**src/rtl/dmem_burst_master_pkg.sv**
```systemverilog
// Shared widths and FSM encodings for the data-memory burst master.
package dmem_burst_master_pkg;
    localparam int DMEM_ADDR_W = 11;
    localparam int DMEM_DATA_W = 16;
    localparam int DMEM_LEN_W  = 4;

    localparam logic [1:0] ST_IDLE = 2'd0;
    localparam logic [1:0] ST_RD   = 2'd1;
    localparam logic [1:0] ST_WR   = 2'd2;
endpackage

```
**src/rtl/dmem_burst_master_addr_counter.sv**
```systemverilog
// Loadable wrapping word address plus burst down-counter; last flags the final word.
module dmem_burst_master_addr_counter
    import dmem_burst_master_pkg::*;
#(
    parameter int ADDR_W = DMEM_ADDR_W,
    parameter int LEN_W  = DMEM_LEN_W
) (
    input  logic              clk,
    input  logic              reset,
    input  logic              load,
    input  logic [ADDR_W-1:0] load_addr,
    input  logic [LEN_W-1:0]  load_len,
    input  logic              inc,
    input  logic              dec,
    output logic [ADDR_W-1:0] addr,
    output logic              last
);
    logic [LEN_W-1:0] cnt;

    // Address wraps naturally at 2^ADDR_W.
    always_ff @(posedge clk) begin
        if (reset) begin
            addr <= '0;
            cnt  <= '0;
        end else if (load) begin
            addr <= load_addr;
            cnt  <= load_len;
        end else begin
            if (inc) addr <= addr + 1'b1;
            if (dec) cnt  <= cnt - 1'b1;
        end
    end

    assign last = (cnt == '0);
endmodule

```
**src/rtl/dmem_burst_master.sv**
```systemverilog
// Burst read/write initiator for the 2K x 16 distributed memory (async read, sync write).
module dmem_burst_master
    import dmem_burst_master_pkg::*;
#(
    parameter int ADDR_W = DMEM_ADDR_W,
    parameter int DATA_W = DMEM_DATA_W,
    parameter int LEN_W  = DMEM_LEN_W
) (
    input  logic              clk,
    input  logic              reset,
    input  logic              req_valid,
    output logic              req_ready,
    input  logic              req_write,
    input  logic [ADDR_W-1:0] req_addr,
    input  logic [LEN_W-1:0]  req_len,
    input  logic [DATA_W-1:0] wr_data,
    input  logic              wr_valid,
    output logic              wr_ready,
    output logic [DATA_W-1:0] rd_data,
    output logic              rd_valid,
    input  logic              rd_ready,
    output logic              done,
    output logic [ADDR_W-1:0] mem_a,
    output logic [DATA_W-1:0] mem_d,
    output logic              mem_we,
    input  logic [DATA_W-1:0] mem_spo
);
    logic [1:0] state;
    logic       drain;
    logic       wlast;
    logic       we_q;
    logic       last;
    logic       accept;
    logic       cap;
    logic       wr_hs;

    // Holding off during the done cycle keeps a new accept strictly after done.
    assign req_ready = (state == ST_IDLE) && !done;
    assign accept    = req_valid && req_ready;
    assign wr_ready  = (state == ST_WR) && !wlast;
    assign wr_hs     = wr_valid && wr_ready;
    assign cap       = (state == ST_RD) && !drain && (!rd_valid || rd_ready);

    // Masking with reset stops the memory from writing on the reset edge itself.
    assign mem_we = we_q && !reset;

    dmem_burst_master_addr_counter #(
        .ADDR_W (ADDR_W),
        .LEN_W  (LEN_W)
    ) u_addr_cnt (
        .clk       (clk),
        .reset     (reset),
        .load      (accept),
        .load_addr (req_addr),
        .load_len  (req_len),
        .inc       (cap || ((state == ST_WR) && we_q)),
        .dec       (cap || wr_hs),
        .addr      (mem_a),
        .last      (last)
    );

    always_ff @(posedge clk) begin
        if (reset) begin
            state    <= ST_IDLE;
            drain    <= 1'b0;
            wlast    <= 1'b0;
            we_q     <= 1'b0;
            mem_d    <= '0;
            rd_data  <= '0;
            rd_valid <= 1'b0;
            done     <= 1'b0;
        end else begin
            done <= 1'b0;
            we_q <= wr_hs;
            if (wr_hs) mem_d <= wr_data;
            case (state)
                ST_IDLE: begin
                    if (accept) begin
                        state <= req_write ? ST_WR : ST_RD;
                        drain <= 1'b0;
                        wlast <= 1'b0;
                    end
                end
                ST_RD: begin
                    if (cap) begin
                        rd_data  <= mem_spo;
                        rd_valid <= 1'b1;
                        if (last) drain <= 1'b1;
                    end else if (rd_valid && rd_ready) begin
                        rd_valid <= 1'b0;
                        if (drain) begin
                            state <= ST_IDLE;
                            done  <= 1'b1;
                        end
                    end
                end
                ST_WR: begin
                    if (wr_hs && last) wlast <= 1'b1;
                    // Final word's write edge: mem_a still points at its target here.
                    if (we_q && wlast) begin
                        state <= ST_IDLE;
                        done  <= 1'b1;
                    end
                end
                default: state <= ST_IDLE;
            endcase
        end
    end
endmodule

```
**config.mk**
```make
export PLATFORM = ihp-sg13g2
export DESIGN_NAME = dmem_burst_master
export DESIGN_NICKNAME = d
export VERILOG_FILES = /design/src/rtl/dmem_burst_master_pkg.sv /design/src/rtl/dmem_burst_master_addr_counter.sv /design/src/rtl/dmem_burst_master.sv
export SDC_FILE = /design/constraint.sdc
export NUM_CORES = 1
export LEC_CHECK = 0
export ABC_AREA = 1
export BUFFER_PORTS_ARGS = -buffer_cell sg13g2_buf_2
export CAP_MARGIN = 20
export CORE_ASPECT_RATIO = 1.5
export CORE_MARGIN = 20
export CORE_UTILIZATION = 45
export DETAILED_ROUTE_END_ITERATION = 12
export PLACE_DENSITY = 0.8
export SLEW_MARGIN = 25
export SYNTH_ARGS = -nofsm -noshare
export SYNTH_HDL_FRONTEND = slang
export SYNTH_HIERARCHICAL = 1
export SYNTH_SLANG_ARGS = --single-unit
```
**constraint.sdc**
```tcl
create_clock -name clk -period 1.4 [get_ports clk]
set_input_delay 0.21 -clock clk [delete_from_list [all_inputs] [get_ports clk]]
set_output_delay 0.21 -clock clk [all_outputs]
set_load 0.005 [all_outputs]
```
**ihp-sg13g2_excerpts/config.mk**
```make
# From ihp-sg13g2/config.mk (excerpt)
# The design's config.mk overrides what is set with ?=.
export DONT_USE_CELLS += \
sg13g2_lgcp_1 \
sg13g2_sighold \
sg13g2_slgcp_1 \
sg13g2_dfrbp_2
export MIN_ROUTING_LAYER    ?= Metal2
export MAX_ROUTING_LAYER    ?= Metal5
```
**ihp-sg13g2_excerpts/tech.lef**
```lef
# From ihp-sg13g2/lef/sg13g2_tech.lef (excerpt)
LAYER Metal2
  TYPE ROUTING ;
  DIRECTION VERTICAL ;
  PITCH 0.48 ;
  WIDTH 0.20 ;
END Metal2
LAYER Metal3
  TYPE ROUTING ;
  DIRECTION HORIZONTAL ;
  PITCH 0.42 ;
  WIDTH 0.20 ;
END Metal3
LAYER Metal4
  TYPE ROUTING ;
  DIRECTION VERTICAL ;
  PITCH 0.48 ;
  WIDTH 0.20 ;
END Metal4
LAYER Metal5
  TYPE ROUTING ;
  DIRECTION HORIZONTAL ;
  PITCH 0.42 ;
  WIDTH 0.20 ;
END Metal5
# From ihp-sg13g2/lef/sg13g2_stdcell.lef (excerpt)
SITE CoreSite
  CLASS CORE ;
  SIZE 0.48 BY 3.78 ;
END CoreSite
```
**ihp-sg13g2_excerpts/setRC.tcl**
```tcl
# From ihp-sg13g2/setRC.tcl (excerpt)
# kohm/um and pF/um, for estimates until the routed wires are extracted.
set_layer_rc -layer Metal2 -resistance 2.53519E-03 -capacitance 1.69121E-04
set_layer_rc -layer Metal3 -resistance 1.54329E-03 -capacitance 1.82832E-04
set_layer_rc -layer Metal4 -resistance 6.31424E-04 -capacitance 1.66454E-04
set_layer_rc -layer Metal5 -resistance 6.84051E-04 -capacitance 8.57431E-05
set_wire_rc -signal -resistance 2.07259E-03 -capacitance 1.73072E-04
set_wire_rc -clock -resistance 2.48603E-03 -capacitance 1.44812E-04
```
**ihp-sg13g2_excerpts/cells.lib**
```liberty
/* An excerpt, not the whole library; the values are those that the flow read. Cells: for some kinds
   of gate, the type with the most total area after synthesis of run 1. It also covers part of the
   worst setup path after layout of run 1. Some of that path's arcs have their delay table, with
   only the index points near the path's slews and loads. Other cells, attributes and tables are
   omitted. */
/* ihp-sg13g2/lib/sg13g2_stdcell_typ_1p20V_25C.lib */
library (sg13g2_stdcell_typ_1p20V_25C) {
  delay_model : table_lookup;
  capacitive_load_unit (1,pf);
  leakage_power_unit : "1pW";
  time_unit : "1ns";
  voltage_unit : "1V";
  input_threshold_pct_fall : 50;
  input_threshold_pct_rise : 50;
  nom_temperature : 25;
  nom_voltage : 1.2;
  output_threshold_pct_fall : 50;
  output_threshold_pct_rise : 50;
  slew_lower_threshold_pct_fall : 20;
  slew_lower_threshold_pct_rise : 20;
  slew_upper_threshold_pct_fall : 80;
  slew_upper_threshold_pct_rise : 80;
  operating_conditions (sg13g2_stdcell_typ_1p20V_25C) {
    process : 1;
    temperature : 25;
    voltage : 1.2;
  }
  lu_table_template (TIMING_DELAY_7x7ds1) {
    variable_1 : input_net_transition;
    variable_2 : total_output_net_capacitance;
  }
  cell (sg13g2_a21oi_1) {
    area : 9.072;
    cell_leakage_power : 114.477;
    pin (Y) {
      direction : "output";
      function : "!((A1*A2)+B1)";
      max_capacitance : 0.3;
      timing () {
        related_pin : "A1";
        timing_sense : negative_unate;
        timing_type : combinational;
        cell_rise (TIMING_DELAY_7x7ds1) {
          index_1 ("0.0186, 0.0966, 0.174");
          index_2 ("0.001, 0.0234");
          values ( \
            "0.0469102, 0.178703", \
            "0.0726478, 0.211162", \
            "0.0867366, 0.238452" \
          );
        }
      }
    }
    pin (A1) {
      direction : "input";
      capacitance : 0.00301392;
    }
    pin (A2) {
      direction : "input";
      capacitance : 0.00304949;
    }
    pin (B1) {
      direction : "input";
      capacitance : 0.00287829;
    }
  }
  cell (sg13g2_buf_1) {
    area : 7.2576;
    pin (X) {
      direction : "output";
      function : "A";
      max_capacitance : 0.3;
      timing () {
        related_pin : "A";
        timing_sense : positive_unate;
        timing_type : combinational;
        cell_rise (TIMING_DELAY_7x7ds1) {
          index_1 ("0.0966, 0.174");
          index_2 ("0.001, 0.0234, 0.039");
          values ( \
            "0.0829743, 0.149228, 0.192875", \
            "0.103788, 0.170779, 0.214343" \
          );
        }
      }
    }
    pin (A) {
      direction : "input";
      capacitance : 0.00226339;
    }
  }
  cell (sg13g2_dfrbpq_1) {
    area : 48.9888;
    cell_leakage_power : 510.516;
    pin (Q) {
      direction : "output";
      function : "IQ";
      max_capacitance : 0.3;
      timing () {
        related_pin : "CLK";
        timing_sense : non_unate;
        timing_type : rising_edge;
        cell_rise (TIMING_DELAY_7x7ds1) {
          index_1 ("0.0186, 0.0966");
          index_2 ("0.001, 0.0234");
          values ( \
            "0.156312, 0.221556", \
            "0.193883, 0.259702" \
          );
        }
      }
    }
    pin (CLK) {
      direction : "input";
      capacitance : 0.00276968;
    }
    pin (D) {
      direction : "input";
      capacitance : 0.00141962;
    }
    pin (RESET_B) {
      direction : "input";
      capacitance : 0.00508666;
    }
    ff (IQ,IQN) {
      clear : "RESET_B'";
      clocked_on : "CLK";
      next_state : "D";
    }
  }
  cell (sg13g2_inv_1) {
    area : 5.4432;
    cell_leakage_power : 63.0032;
    pin (Y) {
      direction : "output";
      function : "!(A)";
      max_capacitance : 0.3;
      timing () {
        related_pin : "A";
        timing_sense : negative_unate;
        timing_type : combinational;
        cell_fall (TIMING_DELAY_7x7ds1) {
          index_1 ("0.0186, 0.0966");
          index_2 ("0.001, 0.0234");
          values ( \
            "0.0198838, 0.0721482", \
            "0.0396842, 0.11785" \
          );
        }
      }
    }
    pin (A) {
      direction : "input";
      capacitance : 0.00286745;
    }
  }
  cell (sg13g2_nand3b_1) {
    area : 12.7008;
    pin (Y) {
      direction : "output";
      function : "!(!A_N*B*C)";
      max_capacitance : 0.3;
      timing () {
        related_pin : "C";
        timing_sense : negative_unate;
        timing_type : combinational;
        cell_fall (TIMING_DELAY_7x7ds1) {
          index_1 ("0.0186, 0.0966");
          index_2 ("0.001, 0.0234");
          values ( \
            "0.0602347, 0.196311", \
            "0.0852217, 0.226951" \
          );
        }
      }
    }
    pin (A_N) {
      direction : "input";
      capacitance : 0.00222256;
    }
    pin (B) {
      direction : "input";
      capacitance : 0.00297309;
    }
    pin (C) {
      direction : "input";
      capacitance : 0.00298984;
    }
  }
  cell (sg13g2_nor2b_2) {
    area : 12.7008;
    pin (Y) {
      direction : "output";
      function : "!(A+!B_N)";
      max_capacitance : 0.6;
      timing () {
        related_pin : "B_N";
        timing_sense : positive_unate;
        timing_type : combinational;
        cell_rise (TIMING_DELAY_7x7ds1) {
          index_1 ("0.0966, 0.174");
          index_2 ("0.001, 0.0468, 0.078");
          values ( \
            "0.116584, 0.252127, 0.34221", \
            "0.14183, 0.278166, 0.368214" \
          );
        }
      }
    }
    pin (A) {
      direction : "input";
      capacitance : 0.00567165;
    }
    pin (B_N) {
      direction : "input";
      capacitance : 0.00268047;
    }
  }
  cell (sg13g2_o21ai_1) {
    area : 9.072;
    cell_leakage_power : 126.64;
    pin (Y) {
      direction : "output";
      function : "!((A1+A2)*B1)";
      max_capacitance : 0.3;
    }
    pin (A1) {
      direction : "input";
      capacitance : 0.00337155;
    }
    pin (A2) {
      direction : "input";
      capacitance : 0.0033406;
    }
    pin (B1) {
      direction : "input";
      capacitance : 0.00320963;
    }
  }
}
```
---- After elaboration in Yosys (flattened, before gate mapping) ----
Cells that the tools add are included.
word-level totals
  register bits after elaboration ......... 54
  output and inout bits ................... 48
  logic and storage cells ................. 77
operators by class
  add/sub/neg operators ................... 2
  equal/unequal tests ..................... 10
  multiplexer cells ....................... 24
  reduce and logical (&&, ||, !) cells .... 31
operator list
  operator                                                                 count
  11-bit 2-to-1 mux                                                        2
  2-bit 2-to-1 mux                                                         6
  11-bit by 1-bit adder with 11-bit output, second input constant          1
  1-bit logical AND                                                        11
  1-bit 2-to-1 mux                                                         10
  2-bit inequality test, second input constant                             5
  2-bit nonzero test                                                       5
  4-bit 2-to-1 mux                                                         2
  2-bit by 1-bit inequality test with 1-bit output, second input constant  3
  1-bit one-hot mux with 2 select lines                                    3
  2-bit one-hot mux with 3 select lines                                    1
  1-bit logical NOT                                                        5
  5-bit AND reduction                                                      1
  4-bit logical NOT                                                        1
  2-bit AND reduction                                                      2
  4-bit AND reduction                                                      1
  4-bit by 1-bit subtractor with 4-bit output, second input constant       1
  1-bit logical OR                                                         3
  3-bit AND reduction                                                      1
  2-bit by 1-bit == test with 1-bit output, second input constant          1
  2-bit == test, second input constant                                     1
  2-bit logical NOT                                                        1

---- Logic depth before layout (Yosys ltp) ----
Gate-level depths: netlist of run 1.
  word-level depth ........................ 6
  gate-level depth with buffers ........... 13
  gate-level depth less buffers ........... 12

---- By module ----
Netlist of run 1, hierarchy kept.
by module, submodules not included
  module                          instances  cells each  area an instance (um2)  sequential area each (um2)
  dmem_burst_master               1          200         3236.9                  1910.6
  dmem_burst_master_addr_counter  1          108         1599.8                  734.8

---- Least setup slack after synthesis of run 1 ----
Ideal clock, no wire load.
  path kind ............................... reg-to-reg
  start ................................... register state[1]
  end ..................................... register u_addr_cnt.cnt[2]
  setup time .............................. 0.123 ns
  arrival ................................. 1.077 ns
  data required time ...................... 1.277 ns
  path slack .............................. 0.200 ns
  stages on the path, launching flop included .. 12
  path buffers ............................ 1
  period minus slack after synthesis ...... 1.200 ns
  path through ............................ dfrbpq_1 > inv_2 > nor2_2 > inv_1 > nor2_2 > nand2_2 > buf_2 > nand2_1 > nor2b_1 > nor2b_1 > a21oi_1 > a21oi_1
on the way
  cells in the longest elaborated chain, start to end .. 5
  elaborated cells on any way between the ends .. 12
RTL lines
  element                       RTL line                              RTL
  start: declaration            dmem_burst_master.sv:28               logic [1:0] state;
  start signal: assignment      dmem_burst_master.sv:79               state <= req_write ? ST_WR : ST_RD;
  2-bit == test                 dmem_burst_master.sv:40               assign wr_ready = (state == ST_WR) && !wlast;
  1-bit logical AND             dmem_burst_master.sv:40
  named net wr_ready            dmem_burst_master.sv:18               output logic wr_ready,
  1-bit logical AND             dmem_burst_master.sv:41               assign wr_hs = wr_valid && wr_ready;
  1-bit logical OR              dmem_burst_master.sv:57               .dec (cap || wr_hs),
  2-bit nonzero test (no line)  n/a
  end signal: assignment        dmem_burst_master_addr_counter.sv:27  cnt <= load_len;
  end signal: assignment        dmem_burst_master_addr_counter.sv:30  if (dec) cnt <= cnt - 1'b1;
  end: declaration              dmem_burst_master_addr_counter.sv:18  logic [LEN_W-1:0] cnt;
The timed path passes the listed nets, and every way through them passes these cells.
A chain may end at the register's enable or synchronous reset.

---- Worst setup path in the final report of run 1 ----
  start ................................... register state[0]
  end ..................................... register u_addr_cnt.addr[8]
on the way
  cells in the longest elaborated chain, start to end .. 5
  elaborated cells on any way between the ends .. 11
RTL lines
  element                                   RTL line                              RTL
  2-bit by 1-bit == test with 1-bit output  dmem_burst_master.sv:42               assign cap = (state == ST_RD) && !drain && (!rd_valid || rd_ready);
  1-bit logical AND (2 in a row)            dmem_burst_master.sv:42
  1-bit logical OR                          dmem_burst_master.sv:56               .inc (cap || ((state == ST_WR) && we_q)),
  2-bit nonzero test (no line)              n/a
  end signal: assignment                    dmem_burst_master_addr_counter.sv:26  addr <= load_addr;
  end signal: assignment                    dmem_burst_master_addr_counter.sv:29  if (inc) addr <= addr + 1'b1;
  end: declaration                          dmem_burst_master_addr_counter.sv:15  output logic [ADDR_W-1:0] addr,
Parallel ways exist; a longest one is shown, timed or not.

---- Cells and area after synthesis of run 1, for the excerpt's cell types ----
instances and area
  library cell                   count  area of all instances (um2)
  dfrbpq_1                       54     2645.4
  a21oi_1                        52     471.7
  o21ai_1                        36     326.6
  inv_1                          52     283.0
  nand3b_1                       3      38.1
  buf_1                          4      29.0
  nor2b_2                        1      12.7
  types not in the excerpt (20)  106    1030.1
  total                          308    4836.7

---- Cell delays on the worst setup path of the routed design of run 1 ----
Extracted parasitics: loads include the wires, and delays are computed at the effective capacitance, not at the whole load.
start of the path
  path kind ............................... reg-to-reg
  launch clock arrival .................... 0.2283 ns
arcs
  library cell  arc     transitions  input wire delay (ns)  input slew (ns)  load (pF)  arc delay (ns)  arrival at the output (ns)
  dfrbpq_1      CLK->Q  rise->rise   0.0000                 0.0500           0.0198     0.2261          0.4545
  inv_1         A->Y    rise->fall   0.0002                 0.0877           0.0078     0.0601          0.5147
  nor2_1        B->Y    fall->rise   0.0001                 0.0417           0.0125     0.1120          0.6267
  nor2b_2       B_N->Y  rise->rise   0.0001                 0.1201           0.0142     0.1633          0.7902
  inv_1         A->Y    rise->fall   0.0001                 0.0774           0.0145     0.0779          0.8681
  nand2b_1      B->Y    fall->rise   0.0002                 0.0615           0.0108     0.0730          0.9413
  inv_1         A->Y    rise->fall   0.0000                 0.0629           0.0066     0.0477          0.9890
  nor2_2        A->Y    fall->rise   0.0000                 0.0336           0.0213     0.1055          1.0946
  buf_1         A->X    rise->rise   0.0005                 0.1098           0.0132     0.1227          1.2178
  nand3b_1      C->Y    rise->fall   0.0001                 0.0637           0.0039     0.0925          1.3104
  a21oi_1       A1->Y   fall->rise   0.0000                 0.0619           0.0048     0.0843          1.3947
end of the path
  arrival ................................. 1.3947 ns
  data required time ...................... 1.5006 ns
  path slack .............................. 0.1059 ns

==> results of run 1 <==
[report_power, final]
group / internal (mW) / switching, mW / total (mW)
clock network: 0.241 / 0.315 / 0.556
logic: 0.586 / 0.755 / 1.34
registers: 2.61 / 0.164 / 2.77
total: 3.43 / 1.23 / 4.67
[cell families (layout without fill, tap and decap cells)]
family          count (synthesis)  in the layout  synth area share
flops                          54             54             0.547
simple gates                   81             81             0.145
xor+xnor                        1              1           0.00300
compound gates                102            102             0.197
other cells                     2             54           0.00300
buf+inv                        68            197             0.105
[flip-flops by register name, summed over array words and instances, names as in the netlist]
| name | cells |
|---|---|
| done | 1 |
| drain | 1 |
| mem_d | 16 |
| rd_data | 16 |
| rd_valid | 1 |
| state | 2 |
| u_addr_cnt/addr | 11 |
| u_addr_cnt/cnt | 4 |
| we_q | 1 |
| wlast | 1 |
[repair_timing]
item	CTS	global route
setup buffers	0	5
endpoints found under the setup margin	0	5
gates resized for setup	0	0
[cell type report]
class | instances | area, sq um
Clock buffer | 9 | 131
Fill cell | 588 | 3930
Timing Repair Buffer | 132 | 1140
Tie cell | 54 | 392
Sequential cell | 54 | 2650
Multi-Input combinational cell | 184 | 1670
Clock inverter | 2 | 10.9
Inverter | 54 | 298
[per-stage QoR]
| stage | instance area (sq um) | hold WS, ns |
|---|---|---|
| 2_1_floorplan | 5210 | 0.263 |
| 3_3_place_gp | 6110 | 0.272 |
| 3_5_place_dp | 6110 | 0.278 |
| 4_1_cts | 6250 | 0.125 |
| 5_1_grt | 6290 | 0.116 |
| 6_report | 6290 | 0.136 |
[metal layers]
metal / vias up / routed length [um]
Metal5: - / 0
Metal4: 0 / 340
Metal3: 43 / 4340
Metal2: 1090 / 5780
Metal1: 1357 / -
[cells in the mapped netlist (all sizes together), types with 4 or more instances]
cell type / n
inv: 54
buf: 14
a22oi: 13
o21ai: 36
nand3: 11
nor2: 20
dfrbpq: 54
nor3: 4
nand2: 30
nor2b: 6
a21oi: 52
nand2b: 4
[how the worst max path moves through the flow]
stage	depth (start not counted)	end	slack [ns]	start
finish	10	u_addr_cnt/addr[8]$_SDFFE_PP0P_	0.11	state[0]$_SDFFE_PP0P_
global route	10	u_addr_cnt/addr[10]$_SDFFE_PP0P_	0.03	state[0]$_SDFFE_PP0P_
CTS	11	u_addr_cnt/addr[9]$_SDFFE_PP0P_	0.07	state[0]$_SDFFE_PP0P_
detailed placement	10	u_addr_cnt/addr[2]$_SDFFE_PP0P_	0.09	state[0]$_SDFFE_PP0P_
global placement	8	u_addr_cnt/addr[10]$_SDFFE_PP0P_	0.16	u_addr_cnt/addr[0]$_SDFFE_PP0P_
floorplan	11	u_addr_cnt/cnt[2]$_SDFFE_PP0P_	0.20	state[1]$_SDFFE_PP0P_
[critical path, stage by stage, from the launching register on]
cell and delay (ns):
sg13g2_dfrbpq_1 0.23, sg13g2_inv_1 0.06, sg13g2_nor2_1 0.11, sg13g2_nor2b_2 0.16, sg13g2_inv_1 0.08, sg13g2_nand2b_1 0.07, sg13g2_inv_1 0.05, sg13g2_nor2_2 0.11
sg13g2_buf_1 0.12, sg13g2_nand3b_1 0.09, sg13g2_a21oi_1 0.08
==> flow_summary.ini, run 1 <==
[outcome]
status = completed

[final_layout]
antennaDiodeCount = 0
final_layout_size_suffix_gt1_frac = 0.249
fin_util = 0.616
final_cell_mix = sg13g2_buf_2 (102), sg13g2_inv_1 (54), sg13g2_dfrbpq_1 (54), sg13g2_tiehi (54), sg13g2_a21oi_1 (52)
areaGrowthSynthToFinish_pct = 30.0
layout.nets = 542
finalNonFillerCells = 489
layout_commonest_cell = sg13g2_buf_2

[floorplan]
ioPinCount = 101
die_area_sq_um = 20800
floorplan.initialDensity = 0.473
core_sq_um = 10200
dieHeight_um = 167
placement_rows = 32
tap_cells = 0
die_width_um = 125

[global_routing]
grt.overflow.total = 0
grt_pass1_wl_um = 15700
grt.metal3_usage = 0.0979
metal4_usage = 0
grt_pass1_vias = 2409
grt_antenna_before_repair = 0
maximum_number_of_pins_on_one_net_before_global_route_repair = 9
grt_use_total = 0.0677
metal2_usage = 0.183
gr-max-usage-layer = Metal2

[sta]
final-setup-viol-count = 0
number_of_max_fanout_violations_in_the_final_report = 0
final.min_clock_period_ns = 1.29
timing.clock.skew_ns = 0.00458
max_freq_mhz = 773
finalCritPeriodShare = 0.924
timing.max_slew.rel_slack = 0.925
worst_pin_slew_ns = 0.187
final-max-slew-violation-count = 0
grt_setup_unrepaired = false
fin_tns_setup_ns = 0
setup_slack_ns = 0.106
hold_violations = 0

[clocking]
cts_tree = done
clk_pin_slew_worst_paths_ns = 0.05
numClockSinks = 54
h_tree_depth = 3
cts_hold_buf = 0
cts-root-to-sink-buffers = 2
worst_skew_pair_latency_ns = 0.23
clk_root_buffer_cell = sg13g2_buf_4
cts-buffers-inserted = 9

[critical_path]
worstPathArrival_ns = 1.39
start_kind = flip-flop
critPathKind = reg -> reg
endpoint_kind = flip-flop
r2r_end = u_addr_cnt/addr[8]$_SDFFE_PP0P_
rr_worst_depth = 10
reg2reg_slack_ns = 0.11
critical_path_required_ns = 1.50
regToRegStartpoint = state[0]$_SDFFE_PP0P_
timing.critical_path.fanout_max = 5

[hold_path]
worstHoldPathCells = 3
worst_hold_startpoint = mem_spo[13]
timing.hold.worst_endpoint = rd_data[13]$_SDFFE_PP0P_
hold_path_class = in -> reg

[yosys]
yosysWarnings = 4
post_synth_instance_area_sq_um = 4840
fraction_of_synthesized_cell_area_taken_by_the_top_area_cell_type = 0.547
syn_area_per_cell_sq_um = 15.7
synthTopCellsByArea = sg13g2_dfrbpq_1 (55%), sg13g2_a21oi_1 (9.8%), sg13g2_o21ai_1 (6.8%), sg13g2_inv_1 (5.9%), sg13g2_nand2_1 (4.2%)
synth-main-ff-cell = sg13g2_dfrbpq_1
synth_cells = 308
yosys.area.top_type = sg13g2_dfrbpq_1
register_bit_count_reported_by_yosys = 54
ys_types = 27
seq_area_frac_synth = 0.547

[place]
placedCellCount = 473
dp_hpwl_um = 8660
gp_routability_congestion = 0.565
buffers_on_ports = 100
setup_ws_pre_cts_ns = 0.0931

[pwr]
power_per_cell_area_nw_per_um2 = 742
vdd_drop_max_uv = 4380
report.power.total_mw = 4.67
leakagePower_nw = 269

[route]
route.detailed.vias_per_inst = 5.09
vias = 2490
wl_per_cell_um = 21.4
drt.antenna.violating_nets = 0
dr.pass1.iters = 4
drc = 0
dr.first_iter.drc_count = 82
drt-total-wl_um = 10500

[run]
drv.max_cap_violation_count = 0
Note: power is estimated with default switching activity, not from simulation.
==> inputs of run 2 (changes only) <==
--- a/config.mk
+++ b/config.mk
@@ -5,14 +5,15 @@
 export SDC_FILE = /design/constraint.sdc
 export NUM_CORES = 1
 export LEC_CHECK = 0
-export ABC_AREA = 1
+export ABC_AREA = 0
 export BUFFER_PORTS_ARGS = -buffer_cell sg13g2_buf_2
 export CAP_MARGIN = 20
 export CORE_ASPECT_RATIO = 1.5
 export CORE_MARGIN = 20
-export CORE_UTILIZATION = 45
+export CORE_UTILIZATION = 35
+export CTS_CLUSTER_SIZE = 6
 export DETAILED_ROUTE_END_ITERATION = 12
-export PLACE_DENSITY = 0.8
+export PLACE_DENSITY = 0.66
 export SLEW_MARGIN = 25
 export SYNTH_ARGS = -nofsm -noshare
 export SYNTH_HDL_FRONTEND = slang
==> flow_summary.ini, run 2 <==
[pwr]
power_report.internal_total_mw = 2.91
report.power.total_mw = 3.52
power.switching_mw = 0.604
sw_frac_of_total = 0.172
power.share.clock = 0.253
leakagePower_nw = 459
combPwrFrac = 0.109
vdd_drop_max_uv = 5440
seqPwrFrac = 0.638
power_per_cell_area_nw_per_um2 = 534

[clocking]
clk_root_buffer_cell = sg13g2_buf_8
cts-root-to-sink-buffers = 2
cts_hold_buf = 0
h_tree_depth = 3
cts_tree = done
cts_setup_buffers = 0
numClockSinks = 54
cts-buffers-inserted = 9
worst_skew_pair_latency_ns = 0.18
clk_pin_slew_worst_paths_ns = 0.03

[yosys]
synth_simple_gate_area_share = 0.197
synth_most_common_cell = sg13g2_dfrbpq_1
synth-main-ff-cell = sg13g2_dfrbpq_1
register_bit_count_reported_by_yosys = 54
syn_area_per_cell_sq_um = 17.7
synth.cells.most_frequent = sg13g2_dfrbpq_1 (54), sg13g2_nor2b_1 (40), sg13g2_a21oi_1 (34)
post_synth_xor_area_fraction = 0.0291
synth_cells = 282
post_synth_mux_area_share = 0.0616
synth_compound_area_frac = 0.132
ys_types = 31
yosys.area.top_type = sg13g2_dfrbpq_1
synthTopCellsByArea = sg13g2_dfrbpq_1 (53%), sg13g2_nor2b_1 (7.3%), sg13g2_a21oi_1 (6.2%), sg13g2_o21ai_1 (5.5%), sg13g2_nand3_1 (4.2%)
fraction_of_synthesized_cell_area_taken_by_the_top_area_cell_type = 0.531
yosysWarnings = 4
seq_area_frac_synth = 0.531
post_synth_instance_area_sq_um = 4980
synth_comb_area_leader = simple AND/OR/NAND/NOR gates

[critical_path]
regToRegStartpoint = state[1]$_SDFFE_PP0P_
critical_path_required_ns = 1.46
r2r_end = u_addr_cnt/cnt[1]$_SDFFE_PP0P_
timing.critical_path.fanout_max = 8
timing.critical_path.cells = nand2b_2 -> nor3_2 -> buf_1 -> nand2b_1 -> nor2b_1 -> xnor2_1 -> o21ai_1 -> and2_1
critPathKind = reg -> reg
worst_path_largest_cell_delay_ns = 0.20
worstPathArrival_ns = 1.35
reg2reg_slack_ns = 0.11
rr_worst_depth = 8
start_kind = flip-flop
timing.critical_path.slowest_stage_cell = sg13g2_dfrbpq_2
endpoint_kind = flip-flop

[sta]
final-max-slew-violation-count = 0
timing.max_slew.rel_slack = 0.894
number_of_max_fanout_violations_in_the_final_report = 0
final.min_clock_period_ns = 1.29
fin_tns_setup_ns = 0
finalCritPeriodShare = 0.919
timing.clock.skew_ns = 0.00288
worst_pin_slew_ns = 0.265
final-setup-viol-count = 0
hold_violations = 0
grt_setup_unrepaired = false
max_freq_mhz = 777

[hold_path]
timing.hold.worst_endpoint = mem_d[7]$_SDFFE_PP0P_
worstHoldPathCells = 3
worst_hold_startpoint = wr_data[7]
hold_path_class = in -> reg

[route]
dr.first_iter.drc_count = 68
dr.pass1.iters = 4
drt-total-wl_um = 11100
vias = 2430
drt.antenna.violating_nets = 0
route.detailed.vias_per_inst = 5.23
wl_per_cell_um = 23.8
drc = 0

[final_layout]
finalNonFillerCells = 465
antennaDiodeCount = 0
layout.filler_cells = 845
final_layout_size_suffix_gt1_frac = 0.275
fin_util = 0.486
ff_latch_area_sq_um = 2650
layout_commonest_cell = sg13g2_buf_2
layout.nets = 513
final_cell_mix = sg13g2_buf_2 (100), sg13g2_tiehi (54), sg13g2_dfrbpq_1 (53), sg13g2_nor2b_1 (40), sg13g2_buf_1 (36)
areaGrowthSynthToFinish_pct = 32.3
multi_input_comb_area_sq_um = 2100
top_regs = mem_d x16, rd_data x16, u_addr_cnt/addr x11

[place]
buffers_on_ports = 100
gp_routability_congestion = 0.537
dp_hpwl_um = 9110
placedCellCount = 449

[floorplan]
die_area_sq_um = 25600
tap_cells = 0
core_sq_um = 13600
floorplan.initialDensity = 0.367
placement_rows = 37
die_width_um = 137
ioPinCount = 101
dieHeight_um = 186

[outcome]
status = completed

[global_routing]
grt.overflow.total = 0
grt_antenna_before_repair = 0
grt_use_total = 0.0610
grt_pass1_wl_um = 17000
grt_pass1_vias = 2591
maximum_number_of_pins_on_one_net_before_global_route_repair = 9

[run]
drv.max_cap_violation_count = 0
run 2: changes by cell type in the layout (fill, tap and decap cells not counted), moves of 6 or more:
cell,change
sg13g2_a22oi_1,-13
sg13g2_mux2_1,+7
sg13g2_mux2_2,+9
sg13g2_o21ai_1,-6
sg13g2_nor2b_1,+35
sg13g2_inv_1,-45
sg13g2_buf_8,+9
sg13g2_xnor2_1,+7
sg13g2_buf_4,-8
sg13g2_nor2_1,-13
sg13g2_buf_1,+6
sg13g2_nand3_1,+12
sg13g2_a21oi_1,-18
sg13g2_nand2_1,-14
run 2: power by group through the flow:
stage	registers, mW	logic [mW]	clock network [mW]
final	2.24	0.382	0.891
after global routing	2.25	0.425	0.988
after CTS	2.24	0.385	0.930
after detailed placement	2.26	0.383	0
after global placement	2.26	0.378	0
after floorplan	2.25	0.231	0
run 2: logic make-up after synthesis:
group / Yosys count
xor gates and xnor gates: 10
muxes: 16
AOI/OAI and AO/OA: 70
DFF: 54
buffers and inverters: 24
other: 2
and+or+nand+nor: 106
run 2: how the worst max path moves through the flow:
stage                                      from                               to  slack (ns)  cells past startpoint
after floorplan           state[1]$_SDFFE_PP0P_  u_addr_cnt/addr[6]$_SDFFE_PP0P_       -0.05                      9
after global placement                 rd_ready  u_addr_cnt/addr[8]$_SDFFE_PP0P_        0.08                      9
after detailed placement               rd_ready  u_addr_cnt/addr[8]$_SDFFE_PP0P_        0.06                      9
after CTS                 state[1]$_SDFFE_PP0P_  u_addr_cnt/addr[8]$_SDFFE_PP0P_        0.07                      8
after global routing      state[0]$_SDFFE_PP0P_   u_addr_cnt/cnt[1]$_SDFFE_PP0P_      0.0008                      8
final                     state[1]$_SDFFE_PP0P_   u_addr_cnt/cnt[1]$_SDFFE_PP0P_        0.11                      8
run 2: worst max-delay path, delay by kind of cell (launching register included):
family | cells | cell delay (ns)
AND/OR/NAND/NOR | 5 | 0.63
buffers and inverters | 1 | 0.19
flip-flops | 1 | 0.20
XOR/XNOR | 1 | 0.09
AO/OA/AOI/OAI | 1 | 0.08
run 2: repair_timing:
action | CTS | global route
setup endpoints to repair | 0 | 5
hold endpoints to repair | 0 | 0
gates resized for setup | 0 | 1
run 2: per-stage QoR:
step                instance area (sq um)  setup WS (ns)  hold WS [ns]
floorplan                            5370        -0.0497         0.263
global placement                     6330         0.0844         0.290
detailed placement                   6330         0.0592         0.295
CTS                                  6590         0.0657         0.195
global route                         6590       0.000809         0.193
finish                               6590          0.114         0.209
run 2: area by class of cell:
| class | count | area share |
|---|---|---|
| clock inverters | 2 | 0.00165 |
| repair buffers | 132 | 0.174 |
| flip-flops and latches | 54 | 0.402 |
| tie cells | 54 | 0.0595 |
| clock buffers | 14 | 0.0377 |
| multi-input cells | 202 | 0.319 |
| inverters | 7 | 0.00578 |
run 2: layer usage:
layer   vias up  global-route usage  share of wire  wire length, um
Metal1     1317                   -              -                -
Metal3       12              0.0913           0.42             4620
Metal5        -                   0              0                0
Metal2     1101               0.163           0.58             6380
Metal4        0                   0         0.0070               77
==> inputs of run 3 (changes only) <==
--- a/config.mk
+++ b/config.mk
@@ -13,7 +13,9 @@
 export CORE_UTILIZATION = 35
 export CTS_CLUSTER_SIZE = 6
 export DETAILED_ROUTE_END_ITERATION = 12
+export MAX_ROUTING_LAYER = Metal4
 export PLACE_DENSITY = 0.66
+export REMOVE_ABC_BUFFERS = 1
 export SLEW_MARGIN = 25
 export SYNTH_ARGS = -nofsm -noshare
 export SYNTH_HDL_FRONTEND = slang
==> flow_summary.ini, run 3 (synthesized netlist as in run 2, its figures left out) <==
[floorplan]
placement_rows = 37
tap_cells = 0
core_sq_um = 13600
die_width_um = 137
die_area_sq_um = 25600
floorplan.initialDensity = 0.367
ioPinCount = 101
dieHeight_um = 186

[final_layout]
layout.nets = 514
areaGrowthSynthToFinish_pct = 31.8
finalNonFillerCells = 461
final_layout_size_suffix_gt1_frac = 0.282
layout_commonest_cell = sg13g2_buf_2
top_regs = mem_d x16, rd_data x16, u_addr_cnt/addr x11
antennaDiodeCount = 0
final_cell_mix = sg13g2_buf_2 (103), sg13g2_tiehi (54), sg13g2_dfrbpq_1 (53), sg13g2_nor2b_1 (40), sg13g2_a21oi_1 (34)
layout.filler_cells = 845

[outcome]
status = completed

[pwr]
power_per_cell_area_nw_per_um2 = 529
vdd_drop_max_uv = 6460
report.power.total_mw = 3.47
leakagePower_nw = 462

[sta]
setup_slack_ns = 0.0823
timing.max_slew.rel_slack = 0.865
finalCritPeriodShare = 0.941
final-max-slew-violation-count = 0
number_of_max_fanout_violations_in_the_final_report = 0
max_freq_mhz = 759
timing.clock.skew_ns = 0.00260
hold_violations = 0
worst_pin_slew_ns = 0.339
final-setup-viol-count = 0
final.min_clock_period_ns = 1.32

[clocking]
cts-root-to-sink-buffers = 2
clk_root_buffer_cell = sg13g2_buf_8
numClockSinks = 54
h_tree_depth = 3
cts_hold_buf = 0
cts_tree = done
worst_skew_pair_latency_ns = 0.18
clk_pin_slew_worst_paths_ns = 0.03
cts-buffers-inserted = 9

[critical_path]
critPathKind = reg -> reg
r2r_end = u_addr_cnt/addr[5]$_SDFFE_PP0P_
worstPathArrival_ns = 1.37
timing.critical_path.fanout_max = 5
rr_worst_depth = 8
critical_path_required_ns = 1.45
endpoint_kind = flip-flop
reg2reg_slack_ns = 0.08
timing.critical_path.from = state[1]$_SDFFE_PP0P_
start_kind = flip-flop
regToRegStartpoint = state[1]$_SDFFE_PP0P_

[route]
wl_metal2_um = 6730
vias = 2430
route.detailed.vias_per_inst = 5.27
wl_per_cell_um = 24.5
dr.first_iter.drc_count = 113
drc = 0
detailroute.wirelength.metal3_um = 4410
drt-total-wl_um = 11300
dr_wl_metal4_um = 170
drt.antenna.violating_nets = 0
dr.pass1.iters = 4

[global_routing]
metal2_usage = 0.175
grt.overflow.total = 0
metal4_usage = 0
grt_pass1_vias = 2535
grt.metal3_usage = 0.0822
grt_antenna_before_repair = 0
grt_use_total = 0.0854
gr-max-usage-layer = Metal2
maximum_number_of_pins_on_one_net_before_global_route_repair = 9
grt_pass1_wl_um = 17100

[place]
buffers_on_ports = 100
placedCellCount = 449
setup_ws_pre_cts_ns = 0.0152
dp_hpwl_um = 9370
gp_routability_congestion = 0.682

[hold_path]
worst_hold_startpoint = req_len[2]
timing.hold.worst_endpoint = u_addr_cnt/cnt[2]$_SDFFE_PP0P_
hold_path_class = in -> reg
worstHoldPathCells = 3

[run]
drv.max_cap_violation_count = 0
-- run 3: changes by cell type in the layout (fill, tap and decap cells not counted), sizes merged --
cell / change
buf: -4
-- run 3: power by group --
| group | switching (mW) | internal [mW] |
|---|---|---|
| clock network | 0.367 | 0.477 |
| registers | 0.0432 | 2.20 |
| logic | 0.190 | 0.195 |
| total | 0.600 | 2.87 |
-- run 3: worst max path at each step --
stage | to | depth (start not counted) | slack, ns
finish | u_addr_cnt/addr[5]$_SDFFE_PP0P_ | 8 | 0.08
floorplan | u_addr_cnt/addr[10]$_SDFFE_PP0P_ | 7 | -0.39
detailed placement | u_addr_cnt/addr[10]$_SDFFE_PP0P_ | 8 | 0.02
global placement | u_addr_cnt/addr[10]$_SDFFE_PP0P_ | 8 | 0.08
global route | u_addr_cnt/addr[5]$_SDFFE_PP0P_ | 8 | -0.000003
CTS | u_addr_cnt/addr[5]$_SDFFE_PP0P_ | 8 | 0.009
-- run 3: worst max-delay path, stage by stage (launching register included) --
cell,delay [ns]
sg13g2_dfrbpq_2,0.20
sg13g2_nand2b_2,0.13
sg13g2_nor3_2,0.12
sg13g2_a21o_1,0.12
sg13g2_buf_2,0.10
sg13g2_and4_1,0.20
sg13g2_nand3_1,0.12
sg13g2_xor2_1,0.13
sg13g2_a21oi_1,0.08
-- run 3: layer usage --
layer	up-vias	share of wire
Metal1	1319	-
Metal2	1074	0.60
Metal3	37	0.39
Metal4	0	0.015
Metal5	-	0
-- run 3: area by class of cell --
class	instances	area (sq um)	area share
Sequential cell	54	2650	0.403
Clock buffer	9	212	0.0323
Tie cell	54	392	0.0597
Clock inverter	2	10.9	0.00166
Multi-Input combinational cell	202	2110	0.322
Timing Repair Buffer	133	1150	0.176
Inverter	7	38.1	0.00581
-- run 3: repair_timing --
action	CTS	global route
gates resized for setup	1	4
setup buffers	0	1
pin swaps	0	2
endpoints found under the setup margin	1	15
-- run 3: stage by stage --
| step | area, sq um | hold WS (ns) | utilization | TNS [ns] |
|---|---|---|---|---|
| after floorplan | 5170 | 0.263 | - | -2.65 |
| after global placement | 6310 | 0.294 | 0.465 | 0 |
| after detailed placement | 6310 | 0.297 | 0.465 | 0 |
| after CTS | 6540 | 0.197 | 0.482 | 0 |
| after global routing | 6560 | 0.190 | 0.484 | -0.00000266 |
| final | 6560 | 0.208 | 0.484 | 0 |
